### src/rtl/apb_slave_regfile_pkg.sv
// Shared APB definitions: bus widths, word addressing and the completer FSM states.
// The team's APB master uses the same definitions.
package apb_slave_regfile_pkg;

    localparam int APB_ADDR_W = 32;
    localparam int APB_DATA_W = 32;
    localparam int WORD_SHIFT = 2;

    typedef enum logic [1:0] {
        IDLE,
        WAIT,
        DONE
    } apb_state_t;

endpackage

### src/rtl/apb_slave_regfile_if.sv
// APB bus bundle between the master and the register-file completer.
interface apb_slave_regfile_if;
    import apb_slave_regfile_pkg::*;

    logic                  PSEL;
    logic                  PENABLE;
    logic                  PWRITE;
    logic [APB_ADDR_W-1:0] PADDR;
    logic [APB_DATA_W-1:0] PWDATA;
    logic [APB_DATA_W-1:0] PRDATA;
    logic                  PREADY;
    logic                  PSLVERR;

    modport master (
        output PSEL, PENABLE, PWRITE, PADDR, PWDATA,
        input  PRDATA, PREADY, PSLVERR
    );

    modport slave (
        input  PSEL, PENABLE, PWRITE, PADDR, PWDATA,
        output PRDATA, PREADY, PSLVERR
    );

endinterface

### src/rtl/apb_slave_regfile_reg_bank.sv
// Word register storage with address decode, error detection and a read-only ID word
// in the top slot.
module apb_slave_regfile_reg_bank
    import apb_slave_regfile_pkg::*;
#(
    parameter int                    NUM_REGS  = 16,
    parameter logic [APB_ADDR_W-1:0] BASE_ADDR = 32'h0000_0000,
    parameter logic [APB_DATA_W-1:0] ID_VALUE  = 32'hA9B0_0001
) (
    input  logic                  clk,
    input  logic                  rst_n,
    input  logic [APB_ADDR_W-1:0] addr,
    input  logic                  write,
    input  logic [APB_DATA_W-1:0] wdata,
    input  logic                  commit,
    output logic [APB_DATA_W-1:0] rdata,
    output logic                  err
);

    localparam int                    IDX_W      = $clog2(NUM_REGS);
    localparam logic [APB_ADDR_W-1:0] NUM_REGS_A = APB_ADDR_W'(NUM_REGS);
    localparam logic [IDX_W-1:0]      ID_IDX     = IDX_W'(NUM_REGS - 1);

    logic [APB_ADDR_W-1:0] offset;
    logic [APB_ADDR_W-1:0] word_idx;
    logic [IDX_W-1:0]      sel;
    logic                  in_range;
    logic                  is_id;
    logic [APB_DATA_W-1:0] regs [NUM_REGS];

    // Offset wraps modulo 2^32, so addresses below BASE_ADDR land far out of range.
    always_comb begin
        offset   = addr - BASE_ADDR;
        word_idx = offset >> WORD_SHIFT;
        sel      = word_idx[IDX_W-1:0];
        in_range = (word_idx < NUM_REGS_A);
        is_id    = (sel == ID_IDX);
        err      = (addr[WORD_SHIFT-1:0] != '0) || !in_range || (write && is_id);
        rdata    = err ? '0 : (is_id ? ID_VALUE : regs[sel]);
    end

    // The ID slot flags a write error, so its storage word is never loaded.
    always_ff @(posedge clk or negedge rst_n) begin
        if (!rst_n) begin
            for (int i = 0; i < NUM_REGS; i++) begin
                regs[i] <= '0;
            end
        end else if (commit && write && !err) begin
            regs[sel] <= wdata;
        end
    end

endmodule

### src/rtl/apb_slave_regfile.sv
// APB completer: access FSM with programmable wait states in front of a word register bank.
// PREADY, PSLVERR and PRDATA are all registered.
module apb_slave_regfile
    import apb_slave_regfile_pkg::*;
#(
    parameter int                    NUM_REGS    = 16,
    parameter logic [APB_ADDR_W-1:0] BASE_ADDR   = 32'h0000_0000,
    parameter int                    WAIT_CYCLES = 1,
    parameter logic [APB_DATA_W-1:0] ID_VALUE    = 32'hA9B0_0001
) (
    input  logic                PCLK,
    input  logic                PRESETn,
    apb_slave_regfile_if.slave  bus
);

    localparam logic [3:0] CNT_LOAD = 4'((WAIT_CYCLES > 0) ? (WAIT_CYCLES - 1) : 0);

    apb_state_t            state_q, state_d;
    logic [3:0]            cnt_q, cnt_d;
    logic                  start;
    logic                  enter_done;

    logic [APB_ADDR_W-1:0] addr_q;
    logic [APB_DATA_W-1:0] wdata_q;
    logic                  write_q;
    logic [APB_ADDR_W-1:0] req_addr;
    logic [APB_DATA_W-1:0] req_wdata;
    logic                  req_write;

    logic [APB_DATA_W-1:0] bank_rdata;
    logic                  bank_err;
    logic [APB_DATA_W-1:0] prdata_q;
    logic                  pready_q;
    logic                  pslverr_q;

    assign start = (state_q == IDLE) && bus.PSEL && bus.PENABLE;

    always_comb begin
        state_d    = state_q;
        cnt_d      = cnt_q;
        enter_done = 1'b0;
        unique case (state_q)
            IDLE: begin
                if (start) begin
                    if (WAIT_CYCLES == 0) begin
                        state_d    = DONE;
                        enter_done = 1'b1;
                    end else begin
                        state_d = WAIT;
                        cnt_d   = CNT_LOAD;
                    end
                end
            end
            WAIT: begin
                // Losing PSEL mid-wait abandons the transfer without a response.
                if (!bus.PSEL) begin
                    state_d = IDLE;
                end else if (cnt_q == '0) begin
                    state_d    = DONE;
                    enter_done = 1'b1;
                end else begin
                    cnt_d = cnt_q - 4'd1;
                end
            end
            DONE:    state_d = IDLE;
            default: state_d = IDLE;
        endcase
    end

    // Zero-wait transfers complete on the sampling edge, so the bank sees the live bus in IDLE.
    always_comb begin
        req_addr  = (state_q == IDLE) ? bus.PADDR  : addr_q;
        req_wdata = (state_q == IDLE) ? bus.PWDATA : wdata_q;
        req_write = (state_q == IDLE) ? bus.PWRITE : write_q;
    end

    always_ff @(posedge PCLK) begin
        if (start) begin
            addr_q  <= bus.PADDR;
            wdata_q <= bus.PWDATA;
            write_q <= bus.PWRITE;
        end
    end

    always_ff @(posedge PCLK or negedge PRESETn) begin
        if (!PRESETn) begin
            state_q   <= IDLE;
            cnt_q     <= '0;
            prdata_q  <= '0;
            pready_q  <= 1'b0;
            pslverr_q <= 1'b0;
        end else begin
            state_q   <= state_d;
            cnt_q     <= cnt_d;
            pready_q  <= enter_done;
            pslverr_q <= enter_done && bank_err;
            if (enter_done && !req_write) begin
                prdata_q <= bank_rdata;
            end
        end
    end

    apb_slave_regfile_reg_bank #(
        .NUM_REGS  (NUM_REGS),
        .BASE_ADDR (BASE_ADDR),
        .ID_VALUE  (ID_VALUE)
    ) u_reg_bank (
        .clk    (PCLK),
        .rst_n  (PRESETn),
        .addr   (req_addr),
        .write  (req_write),
        .wdata  (req_wdata),
        .commit (enter_done),
        .rdata  (bank_rdata),
        .err    (bank_err)
    );

    assign bus.PRDATA  = prdata_q;
    assign bus.PREADY  = pready_q;
    assign bus.PSLVERR = pslverr_q;

endmodule

### src/flat_wrapper.sv
// flat-port wrapper written by rule: the top's interface ports become plain ports
module apb_slave_regfile_flat import apb_slave_regfile_pkg::*;
#(
    parameter int                    NUM_REGS    = 16,
    parameter logic [APB_ADDR_W-1:0] BASE_ADDR   = 32'h0000_0000,
    parameter int                    WAIT_CYCLES = 1,
    parameter logic [APB_DATA_W-1:0] ID_VALUE    = 32'hA9B0_0001
)
  (PCLK, PRESETn, bus_PSEL, bus_PENABLE, bus_PWRITE, bus_PADDR, bus_PWDATA, bus_PRDATA, bus_PREADY, bus_PSLVERR);
  apb_slave_regfile_if bus_i ();
  input  logic PCLK;
  input  logic PRESETn;
  input wire logic [$bits(bus_i.PSEL)-1:0] bus_PSEL;
  input wire logic [$bits(bus_i.PENABLE)-1:0] bus_PENABLE;
  input wire logic [$bits(bus_i.PWRITE)-1:0] bus_PWRITE;
  input wire logic [$bits(bus_i.PADDR)-1:0] bus_PADDR;
  input wire logic [$bits(bus_i.PWDATA)-1:0] bus_PWDATA;
  output wire logic [$bits(bus_i.PRDATA)-1:0] bus_PRDATA;
  output wire logic [$bits(bus_i.PREADY)-1:0] bus_PREADY;
  output wire logic [$bits(bus_i.PSLVERR)-1:0] bus_PSLVERR;
  assign bus_i.PSEL = bus_PSEL;
  assign bus_i.PENABLE = bus_PENABLE;
  assign bus_i.PWRITE = bus_PWRITE;
  assign bus_i.PADDR = bus_PADDR;
  assign bus_i.PWDATA = bus_PWDATA;
  assign bus_PRDATA = bus_i.PRDATA;
  assign bus_PREADY = bus_i.PREADY;
  assign bus_PSLVERR = bus_i.PSLVERR;
  apb_slave_regfile #(.NUM_REGS(NUM_REGS), .BASE_ADDR(BASE_ADDR), .WAIT_CYCLES(WAIT_CYCLES), .ID_VALUE(ID_VALUE)) u_core (.PCLK(PCLK), .PRESETn(PRESETn), .bus(bus_i));
endmodule
### config.mk
export PLATFORM = ihp-sg13g2
export DESIGN_NAME = apb_slave_regfile_flat
export DESIGN_NICKNAME = d
export VERILOG_FILES = /design/src/rtl/apb_slave_regfile_pkg.sv /design/src/rtl/apb_slave_regfile_if.sv /design/src/rtl/apb_slave_regfile_reg_bank.sv /design/src/rtl/apb_slave_regfile.sv /design/src/flat_wrapper.sv
export SDC_FILE = /design/constraint.sdc
export NUM_CORES = 1
export LEC_CHECK = 0
export BUFFER_PORTS_ARGS = -buffer_cell sg13g2_buf_2
export CAP_MARGIN = 20
export CORE_ASPECT_RATIO = 1.75
export CORE_UTILIZATION = 45
export CTS_CLUSTER_DIAMETER = 50
export CTS_CLUSTER_SIZE = 6
export DETAILED_ROUTE_END_ITERATION = 7
export GPL_ROUTABILITY_DRIVEN = 0
export PLACE_DENSITY = 0.64
export SYNTH_ARGS = -nofsm -noshare
export SYNTH_HDL_FRONTEND = slang
export SYNTH_SLANG_ARGS = --single-unit
### constraint.sdc
create_clock -name PCLK -period 2.1 [get_ports PCLK]
set_clock_uncertainty 0.05 [all_clocks]
set_input_delay 0.105 -clock PCLK [delete_from_list [all_inputs] [get_ports PCLK]]
set_output_delay 0.105 -clock PCLK [all_outputs]
set_load 0.02 [all_outputs]
==> out/results.ini, run 1 <==
[worst_hold_path]
min_to=u_core.addr_q[2]$_DFFE_PP_
min_path_cells=4
min_from=bus_PADDR[2]
min_path_type=input port to register

[clock_network]
htree_levels=4
clk_pin_slew_worst_paths_ps=20
cts_tree=built
clockRootBuffer=buf_16
cts.sinks=585
cts-buffers-inserted=116
clk_latency_ps=350
cts_buffer_depth=3

[critical_path]
crit_path_frequent_cell=buf_2
required_ps=2240
end_kind=register
worstReg2RegEnd=u_core.u_reg_bank.regs[497]$_DFFE_PN0P_
ff2ff_path_depth=9
cp-startpoint=u_core.state_q[0]$_DFFE_PN0P_
path_class=register to register
crit_chain=or2_2, buf_8, mux2_1, buf_2, nor2_1, nand4_1, buf_4, buf_2, o21ai_1
worstPathArrival_ps=2150
start_kind=register
r2r-start=u_core.state_q[0]$_DFFE_PN0P_
r2r_slack_ps=90
cp_slowest_cell=dfrbpq_1
crit_fanout=8
slowest_delay_ps=230

[place]
pre_cts_ws_ps=-124.0
io_buffers=102
hpwl_um=108700
placed_area_um2=57810

[sta]
fmax_mhz=498.0
drv_fanout=1
hold_violations=0
slew_headroom_pct=77.62
maxSlewViolCount=0
setup_viol=0
post-route-period-util_pct=95.62
tightest_slew_ps=561.2
fin_crit_ps=2008
fin_ws_ps=92.02

[route]
drt-vias-per-instance=7.093
drt_iter0_drc=2439
vias=27060
drt_first_pass_iters=5
ant_nets=0
wl_per_cell_um=37.10
wl_um=141500
drc=0

[power]
p_per_area_nw_per_um2=530.8
ir_drop_uv=17330
total_power_mw=34.41
p_leak_nw=3934

[final_layout]
drive_gt1_share_pct=11.95
fillers=6519
diodes=0
fin_area_um2=64830
seqCellArea_um2=28660
fin_nets=3869
multi_input_area_um2=21830
area_delta_synth_final_pct=18.08

[yosys]
synth_comb_area_leader=compound AO/OA/AOI/OAI gates
synth_seq_area_share_pct=52.20
synth_cells=3188
synth_mux_area_share_pct=7.855
ys_types=34
synthesis.area_um2=54900
synth-xor-area-share_pct=0
synthFlopType=dfrbpq_1
synth_compound_area_share_pct=16.35
syn_area_per_cell_um2=17.22
yosys_register_bits=585
yosys_warnings=1
synthSimpleGateAreaFrac_pct=15.49

[die]
fp.dieW_um=299.0
core_um2=120500
row_count=121
tap_cells=0
dieHeight_um=497.1
io_pins=103
dieArea_um2=148600
initial_utilization_pct=45.55

[global_route]
antenna_found_initial=0
overflow=0
grtUsageTotal_pct=12.19
grt_max_degree=17
grt_pass1_wl_um=207900
grt_pass1_vias=26000

[run_status]
status=finished with violations
violations=fanout limit

[flow_run]
cap_violations=0

layout make-up:
type / count / share of cell area, %
clock buffer: 130 / 9.062
timing repair buffer: 785 / 11.74
tie: 65 / 0.7277
clock inverter: 3 / 0.03359
sequential: 585 / 44.21
multi-input combinational: 2181 / 33.67
inverter: 66 / 0.5542
registers in the layout (all words and copies together) (netlist names):
signal                  flops
u_core.cnt_q                4
u_core.state_q              2
u_core.bus.PRDATA          32
u_core.wdata_q             32
u_core.write_q              1
u_core.bus.PREADY           1
u_core.addr_q              32
u_core.u_reg_bank.regs    480
u_core.bus.PSLVERR          1
metal layers:
| metal | track usage, % | up-vias | wire, um |
|---|---|---|---|
| Metal5 | 0 | - | 96 |
| Metal4 | 1.837 | 16 | 14000 |
| Metal3 | 16.47 | 1500 | 53670 |
| Metal2 | 32.05 | 12930 | 73770 |
| Metal1 | - | 12610 | - |
where the power goes:
part           total [mW]  switching (mW)  internal [mW]
Combinational        5.31            3.25           2.05
Clock                12.8            3.90           8.93
Sequential           16.3           0.282           16.0
placed cells by master, fill, tap and decap left out, drive strengths merged, types with 21 or more instances in the layout:
cell	Yosys	routed
nor2b	47	47
nor2	21	21
and2	74	74
a21o	31	31
nand2b	157	157
inv	66	69
buf	355	853
nand2	626	626
dlygate4sd3	0	62
and4	29	29
a21oi	207	207
tiehi	1	65
a221oi	88	88
o21ai	581	581
mux2	223	223
dfrbpq	585	585
through the flow:
| stage | TNS, ps | hold slack (ps) | util, % | cells |
|---|---|---|---|---|
| 2_1_floorplan | 0 | 150.6 | - | 3252 |
| 5_1_grt | -0.3366 | 9.069 | 53.79 | 3815 |
| 3_5_place_dp | -1642 | 225.4 | 47.97 | 3618 |
| 4_1_cts | 0 | 3.410 | 53.71 | 3813 |
| 6_report | 0 | 76.19 | 53.79 | 3815 |
| 3_3_place_gp | -893.8 | 220.9 | 47.95 | 3615 |
cell families after synthesis:
family,count (synthesis)
DFF,585
muxes,230
AOI/OAI and AO/OA,921
buffers and inverters,421
other,1
and+or+nand+nor,1030
worst max-delay path: cells and delay by family (launching register included):
kind                   cells  cell delay, ps
AOI/OAI and AO/OA          1             150
buffers and inverters      4             620
muxes                      1             230
DFF                        1             230
and+or+nand+nor            3             550
cell usage after synthesis (3+ instances only):
| cell | instances | area [um^2] |
|---|---|---|
| nand2_1 | 626 | 4543 |
| dfrbpq_1 | 585 | 28660 |
| o21ai_1 | 581 | 5271 |
| mux2_1 | 223 | 4046 |
| a21oi_1 | 206 | 1869 |
| buf_2 | 171 | 1551 |
| nand2b_1 | 156 | 1415 |
| a221oi_1 | 88 | 1277 |
| buf_1 | 76 | 551.6 |
| and2_1 | 74 | 671.3 |
| inv_1 | 66 | 359.3 |
| buf_4 | 65 | 943.5 |
| nor2b_1 | 46 | 417.3 |
| buf_8 | 42 | 990.7 |
| a21o_1 | 31 | 393.7 |
| and4_1 | 29 | 420.9 |
| nor2_1 | 20 | 145.2 |
| nor4_1 | 18 | 196.0 |
| nand4_1 | 16 | 174.2 |
| a22oi_1 | 14 | 151.9 |
| nand3b_1 | 14 | 177.8 |
| nor3_1 | 12 | 108.9 |
| mux4_1 | 7 | 266.7 |
| nand3_1 | 4 | 36.29 |
| or2_1 | 4 | 36.29 |
| and3_1 | 3 | 38.10 |
| or4_1 | 3 | 43.55 |
how the worst max path moves through the flow:
stage | to | slack, ps | cells past startpoint
floorplan | u_core.bus.PRDATA[0]$_DFFE_PN0P_ | 480 | 12
global placement | u_core.u_reg_bank.regs[82]$_DFFE_PN0P_ | -60 | 8
detailed placement | u_core.bus.PRDATA[11]$_DFFE_PN0P_ | -120 | 10
CTS | u_core.u_reg_bank.regs[91]$_DFFE_PN0P_ | 1 | 8
global route | u_core.u_reg_bank.regs[462]$_DFFE_PN0P_ | -0.3 | 10
finish | u_core.u_reg_bank.regs[497]$_DFFE_PN0P_ | 90 | 9
repair_timing:
action	CTS	global route
hold buffers	62	0
pin swaps	0	2
endpoints found under the setup margin	50	147
endpoints found under the hold margin	63	0
setup buffers	0	2
gates cloned	0	0
gates resized for setup	5	24
(Power assumes the default switching activity.)
==> inputs of run 2 (changes only) <==
PLACE_DENSITY = 0.69   (was 0.64)
SYNTH_HIERARCHICAL = 1   (was default)
==> run 2 against run 1 <==
  * The flow finishes with violations (fanout limit, setup timing)
  * Register-to-register slack got worse by 90 ps
  * Clock power barely moved
  * Core utilization rose by 1.6 points
  * Synthesized cell count fell by 41%
  * Non-clock buffer count fell by 198
  * Global-route usage fell by 3.0 points
  * Setup slack got worse by 94 ps
  * Routed wire length fell by 29%
  * Via count fell by 36%
  * Combinational power fell by 10%
  * Critical path depth rose by 4
  * Critical endpoint is now u_core/u_reg_bank/regs[360]$_DFFE_PN0P_
==> out/results.ini, run 2 <==
[route]
ant_nets=0  ; unchanged
drt_iter0_drc=971  ; -60%
drt_first_pass_iters=5  ; unchanged
wl_um=100400  ; -29%
drt-vias-per-instance=7.016  ; -1.1%
vias=17190  ; -36%
drc=0  ; unchanged
wl_per_cell_um=40.96  ; +10%

[sta]
fin_crit_ps=2102  ; +94.03 ps
fin_setup_tns_ps=-2.986  ; -2.986 ps
fin_ws_ps=-2.004  ; -94.03 ps
drv_fanout=1  ; unchanged
hold_ws_ps=114.6  ; +38.38 ps
setup_viol=3  ; +3
fmax_mhz=475.7  ; -4.5%
maxSlewViolCount=0  ; unchanged
tightest_slew_ps=389.3  ; -171.8 ps
slew_headroom_pct=84.47  ; +6.9 points
post-route-period-util_pct=100.1  ; +4.5 points
hold_violations=0  ; unchanged
rsz0062_at_grt=true

[clock_network]
htree_levels=4  ; unchanged
clk_latency_ps=340  ; about the same
cts_tree=built
cts_buffer_depth=3  ; unchanged
clockRootBuffer=buf_16
clk_pin_slew_worst_paths_ps=20  ; about the same
cts.sinks=585  ; unchanged
cts-buffers-inserted=117  ; +0.86%

[yosys]
yosys_register_bits=585  ; unchanged
ys_types=27  ; -21%
yosys_warnings=5  ; +4
synth.top_cell.area_share_pct=55.54  ; +3.3 points
synth_seq_area_share_pct=55.54  ; +3.3 points
syn_area_per_cell_um2=27.59  ; +60%
synthesis.area_um2=51600  ; -6.0%
synthFlopType=dfrbpq_1
synthMostInstantiatedCell=mux2_1
synth_top_area_cell=dfrbpq_1
synth_area_leaders=dfrbpq_1, mux2_1, mux4_1
synthTopCellsByCount=mux2_1, dfrbpq_1, mux4_1, buf_1, nor2_1
synth_cells=1870  ; -41%

[die]
dieArea_um2=140500  ; -5.5%
io_pins=103  ; unchanged
row_count=118  ; -2.5%
dieHeight_um=483.0  ; -2.8%
initial_utilization_pct=45.30  ; -0.25 points
fp.dieW_um=291.0  ; -2.7%
core_um2=113900  ; -5.5%
tap_cells=0  ; unchanged

[final_layout]
area_delta_synth_final_pct=22.18
mostFrequentLayoutCells=mux2_1, dfrbpq_1, buf_1, buf_16, buf_2
drive_gt1_share_pct=20.24  ; +8.3 points
layout_commonest_cell=mux2_1
diodes=0  ; unchanged
largest_reg_flops=480  ; unchanged
fillers=5425  ; -17%
final_cells=2450  ; -36%
fin_nets=2500  ; -35%
top_register=u_core/u_reg_bank/regs

[critical_path]
crit_fanout=8  ; unchanged
slowest_delay_ps=230  ; about the same
crit_family=buffers and inverters
worstPathArrival_ps=2270  ; +120 ps
required_ps=2270  ; +30 ps
path_class=register to register
end_kind=register
crit_chain=nor2_2, buf_8, buf_16, buf_2, mux2_1, nor4_2, nand3_1, buf_4, buf_8, nor4_2, buf_8, buf_16, mux2_1
crit_path_frequent_cell=buf_8
r2r_slack_ps=-2  ; -90 ps
start_kind=register
cp_slowest_cell=nor4_2
path_buf_inv=7  ; +3

[run_status]
violations=fanout limit, setup timing
status=finished with violations

[worst_hold_path]
min_path_type=input port to async pin

[global_route]
overflow=0  ; unchanged
grt_pass1_wl_um=148700  ; -28%
antenna_found_initial=1  ; +1
grtUsageTotal_pct=9.183  ; -3.0 points
grt_pass1_vias=18610  ; -28%
grt_max_degree=17  ; unchanged

[place]
io_buffers=102  ; unchanged
hpwl_um=73220  ; -33%
place_inst=2200  ; -39%

[power]
p_per_area_nw_per_um2=529.3  ; -0.27%
p_leak_nw=3799  ; -3.4%
ir_drop_uv=12440  ; -28%

[flow_run]
cap_violations=0  ; unchanged

==> run 2: changes by cell type in the layout (fill, tap and decap cells not counted), moves of 42 or more <==
| cell | previous run | this run |
|---|---|---|
| buf_8 | 29 | 83 |
| mux4_1 | 7 | 97 |
| buf_2 | 217 | 159 |
| buf_1 | 413 | 201 |
| o21ai_1 | 581 | 19 |
| mux2_1 | 220 | 743 |
| nand2b_1 | 156 | 2 |
| a221oi_1 | 88 | 0 |
| a21oi_1 | 206 | 9 |
| inv_1 | 68 | 14 |
| nand2_1 | 626 | 21 |
| and2_1 | 74 | 1 |
| nor2_1 | 16 | 58 |
==> run 2: repair_timing <==
item | CTS | global route
hold endpoints to repair | 67 | 0
hold buffers | 68 | 0
setup buffers | 8 | 37
gates resized for setup | 15 | 137
endpoints found under the setup margin | 471 | 479
pin swaps | 11 | 26
==> run 2: worst reg2reg max path: stages, from the launching register on <==
cell	delay [ps]
dfrbpq_2	180
nor2_2	110
buf_8	110
buf_16	70
buf_2	90
mux2_1	190
nor4_2	160
nand3_1	120
buf_4	110
buf_8	90
nor4_2	230
buf_8	180
buf_16	110
mux2_1	170
==> run 2: layer usage <==
| layer | vias up | part of all wire (%) | routed length, um | track usage (%) |
|---|---|---|---|---|
| Metal1 | 8460 | - | - | - |
| Metal3 | 266 | 39 | 38980 | 12.83 |
| Metal4 | 0 | 1.7 | 1746 | 0.1171 |
| Metal2 | 8462 | 59 | 59640 | 24.96 |
| Metal5 | - | 0 | 0 | 0 |
==> run 2: final timing paths <==
kind	start	depth (start not counted)	end
setup reg to reg	u_core/state_q[0]$_DFFE_PN0P_	13	u_core/u_reg_bank/regs[360]$_DFFE_PN0P_
setup / recovery	u_core/state_q[0]$_DFFE_PN0P_	13	u_core/u_reg_bank/regs[360]$_DFFE_PN0P_
hold / removal	PRESETn	2	u_core/u_reg_bank/regs[372]$_DFFE_PN0P_
hold reg to reg	u_core/u_reg_bank/regs[57]$_DFFE_PN0P_	1	u_core/u_reg_bank/regs[57]$_DFFE_PN0P_
min in group PCLK	u_core/u_reg_bank/regs[57]$_DFFE_PN0P_	1	u_core/u_reg_bank/regs[57]$_DFFE_PN0P_
max in group asynchronous	PRESETn	5	u_core/u_reg_bank/regs[391]$_DFFE_PN0P_
==> run 2: layout make-up <==
cell class,count,area [um^2],area share [%]
clock buffers,129,5851,9.281
clock inverters,9,59.88,0.09497
inverters,10,59.88,0.09497
multi-input cells,1065,19570,31.05
flip-flops and latches,585,28660,45.46
tie cells,65,471.7,0.7482
repair buffers,587,8368,13.27
==> run 2: stage by stage <==
step	worst slack, ps	instance area (um^2)	power, mW	utilization, %
2_1_floorplan	175.4	52060	19.29	-
3_3_place_gp	-148.8	54130	20.51	47.52
3_5_place_dp	-120.0	54130	20.57	47.52
4_1_cts	-0.8866	61340	33.37	53.86
5_1_grt	-131.1	63050	34.17	55.35
6_report	-2.004	63050	33.37	55.35
==> run 2: power by group <==
| group | switching [mW] | total (mW) | internal [mW] |
|---|---|---|---|
| Combinational | 2.20 | 4.76 | 2.55 |
| Clock | 3.83 | 12.7 | 8.90 |
| Sequential | 0.165 | 15.9 | 15.7 |
==> run 2: cell families after synthesis <==
logic type | after synthesis | share of synthesized area, %
AO/OA/AOI/OAI | 29 | 0.5133
other | 1 | 0.01407
AND/OR/NAND/NOR | 196 | 3.871
buffers and inverters | 219 | 6.772
flip-flops | 585 | 55.54
multiplexers | 840 | 33.29
==> inputs of run 3 (changes only) <==
SETUP_SLACK_MARGIN = 0.2   (was default)
TNS_END_PERCENT = 20   (was default)
==> run 3 against run 2 <==
  * The flow still finishes with violations (fanout limit, setup timing)
  * Setup slack got worse by 18 ps
  * Sequential power about the same
  * Largest cell class unchanged
  * Routed wire length decreased by 0.45%
  * Clock-buffer cell count increased by 2
  * Combinational power increased by 2%
==> out/results.ini, run 3 (synthesis results as in run 2) <==
[final_layout]
fillers=5426  ; +0.018%
drive_gt1_share_pct=21.40  ; +1.2 points
largest_reg_flops=480  ; unchanged
top_register=u_core/u_reg_bank/regs
utilization_pct=55.26  ; -0.097 points
layout_commonest_cell=mux2_1
fin_nets=2511  ; +0.44%
seqCellArea_um2=28660  ; unchanged
multi_input_area_um2=19620  ; +0.22%
mostFrequentLayoutCells=mux2_1, dfrbpq_1, buf_1, buf_2, buf_16
diodes=0  ; unchanged
area_delta_synth_final_pct=21.97

[clock_network]
htree_levels=4  ; unchanged
clk_latency_ps=340  ; about the same
clockRootBuffer=buf_16
cts_buffer_depth=3  ; unchanged
cts_tree=built
clk_pin_slew_worst_paths_ps=20  ; about the same
cts.sinks=585  ; unchanged
cts-buffers-inserted=117  ; unchanged

[critical_path]
start_kind=register
r2r-start=u_core/state_q[0]$_DFFE_PN0P_
crit_chain=nor2_2, buf_8, buf_16, mux2_1, nor4_2, nand3_1, buf_4, buf_8, buf_8, nor4_2, buf_8, buf_2, mux2_1
path_depth=13  ; unchanged
cp_slowest_cell=nor4_2
required_ps=2270  ; about the same
slowest_delay_ps=210  ; -20 ps
end_kind=register
path_class=register to register
ff2ff_path_depth=13  ; unchanged
path_buf_inv=7  ; unchanged
worstReg2RegEnd=u_core/u_reg_bank/regs[291]$_DFFE_PN0P_
crit_fanout=7  ; -1
crit_path_frequent_cell=buf_8
r2r_slack_ps=-20  ; -20 ps
crit_family=buffers and inverters
worstPathArrival_ps=2290  ; +20 ps

[die]
tap_cells=0  ; unchanged
fp.dieW_um=291.0  ; unchanged
dieHeight_um=483.0  ; unchanged
dieArea_um2=140500  ; unchanged
io_pins=103  ; unchanged
row_count=118  ; unchanged
initial_utilization_pct=45.30  ; unchanged
core_um2=113900  ; unchanged

[global_route]
grt_pass1_vias=18600  ; -0.091%
grt_max_degree=17  ; unchanged
overflow=0  ; unchanged
grtUsageTotal_pct=9.168  ; -0.014 points
grt_pass1_wl_um=148800  ; about the same
antenna_found_initial=0  ; -1

[route]
drt_first_pass_iters=5  ; unchanged
drc=0  ; unchanged
wl_um=99910  ; -0.45%
wl_per_cell_um=40.64  ; -0.77%
ant_nets=0  ; unchanged
vias=17230  ; +0.22%
drt_iter0_drc=907  ; -6.6%
drt-vias-per-instance=7.008  ; -0.11%

[sta]
fin_crit_ps=2120  ; +17.72 ps
drv_fanout=1  ; unchanged
rsz0062_at_grt=true
hold_ws_ps=64.37  ; -50.20 ps
post-route-period-util_pct=100.9  ; +0.84 points
tightest_slew_ps=382.9  ; -6.411 ps
fmax_mhz=471.8  ; -0.84%
fin_ws_ps=-19.72  ; -17.72 ps
maxSlewViolCount=0  ; unchanged
fin_setup_tns_ps=-50.27  ; -47.29 ps
setup_viol=7  ; +4
slew_headroom_pct=84.73  ; +0.26 points
hold_violations=0  ; unchanged

[power]
p_per_area_nw_per_um2=533.1  ; +0.72%
ir_drop_uv=9075  ; -27%
p_leak_nw=3796  ; about the same

[run_status]
status=finished with violations
violations=fanout limit, setup timing

[worst_hold_path]
min_path_cells=4
min_path_type=input port to register
min_from=bus_PENABLE
min_to=u_core/cnt_q[2]$_DFFE_PN0P_

[place]
io_buffers=102  ; unchanged
hpwl_um=73470  ; +0.34%

[flow_run]
cap_violations=0  ; unchanged

==> run 3: changes by cell type in the layout (fill, tap and decap cells not counted), sizes merged <==
cell	delta
dlygate4sd3	-1
buf	+14
inv	-5
==> run 3: final cells by class <==
type | instances | area share [%]
sequential | 585 | 45.54
multi-input combinational | 1065 | 31.17
timing repair buffer | 598 | 13.01
clock buffer | 131 | 9.372
tie | 65 | 0.7496
inverter | 10 | 0.1038
clock inverter | 4 | 0.04901
==> run 3: through the flow <==
step / total power, mW / instance area (um^2) / cells / setup WS, ps
floorplan: 19.29 / 52070 / 1934 / 205.5
CTS: 33.54 / 62210 / 2444 / 5.961
global route: 34.35 / 62940 / 2458 / -130.4
finish: 33.55 / 62940 / 2458 / -19.72
detailed placement: 20.57 / 54280 / 2213 / -223.7
global placement: 20.51 / 54280 / 2213 / -234.0
==> run 3: worst max-delay path by stage <==
stage                                                    endpoint  slack (ps)                     startpoint
final                     u_core/u_reg_bank/regs[291]$_DFFE_PN0P_         -20  u_core/state_q[0]$_DFFE_PN0P_
after global routing      u_core/u_reg_bank/regs[303]$_DFFE_PN0P_        -130  u_core/state_q[1]$_DFFE_PN0P_
after CTS                  u_core/u_reg_bank/regs[49]$_DFFE_PN0P_           6  u_core/state_q[1]$_DFFE_PN0P_
after detailed placement        u_core/bus.PRDATA[10]$_DFFE_PN0P_        -220  u_core/state_q[0]$_DFFE_PN0P_
after global placement          u_core/bus.PRDATA[10]$_DFFE_PN0P_        -230  u_core/state_q[0]$_DFFE_PN0P_
after floorplan            u_core/u_reg_bank/regs[33]$_DFFE_PN0P_         210  u_core/state_q[0]$_DFFE_PN0P_
==> run 3: report_power, final <==
part | internal (mW) | switching, mW
Sequential | 15.7 | 0.158
Clock | 8.96 | 3.86
Combinational | 2.62 | 2.24
==> run 3: timing repair <==
item / CTS / global route
setup buffers: 29 / 14
endpoints found under the hold margin: 67 / 0
pin swaps: 20 / 28
hold buffers: 67 / 0
resized for setup: 87 / 72
endpoints found under the setup margin: 513 / 513
==> run 3: layer usage <==
layer / wire [um] / global-route usage [%] / part of all wire, %
Metal5: 12 / 0 / 0.012
Metal4: 1655 / 0.03904 / 1.7
Metal3: 38330 / 12.50 / 38
Metal2: 59910 / 25.39 / 60
==> run 3: worst min-delay path, delay by kind of cell <==
| kind | cells | cell delay [ps] |
|---|---|---|
| AO/OA/AOI/OAI | 1 | 100 |
| AND/OR/NAND/NOR | 2 | 130 |
| buffers and inverters | 1 | 60 |
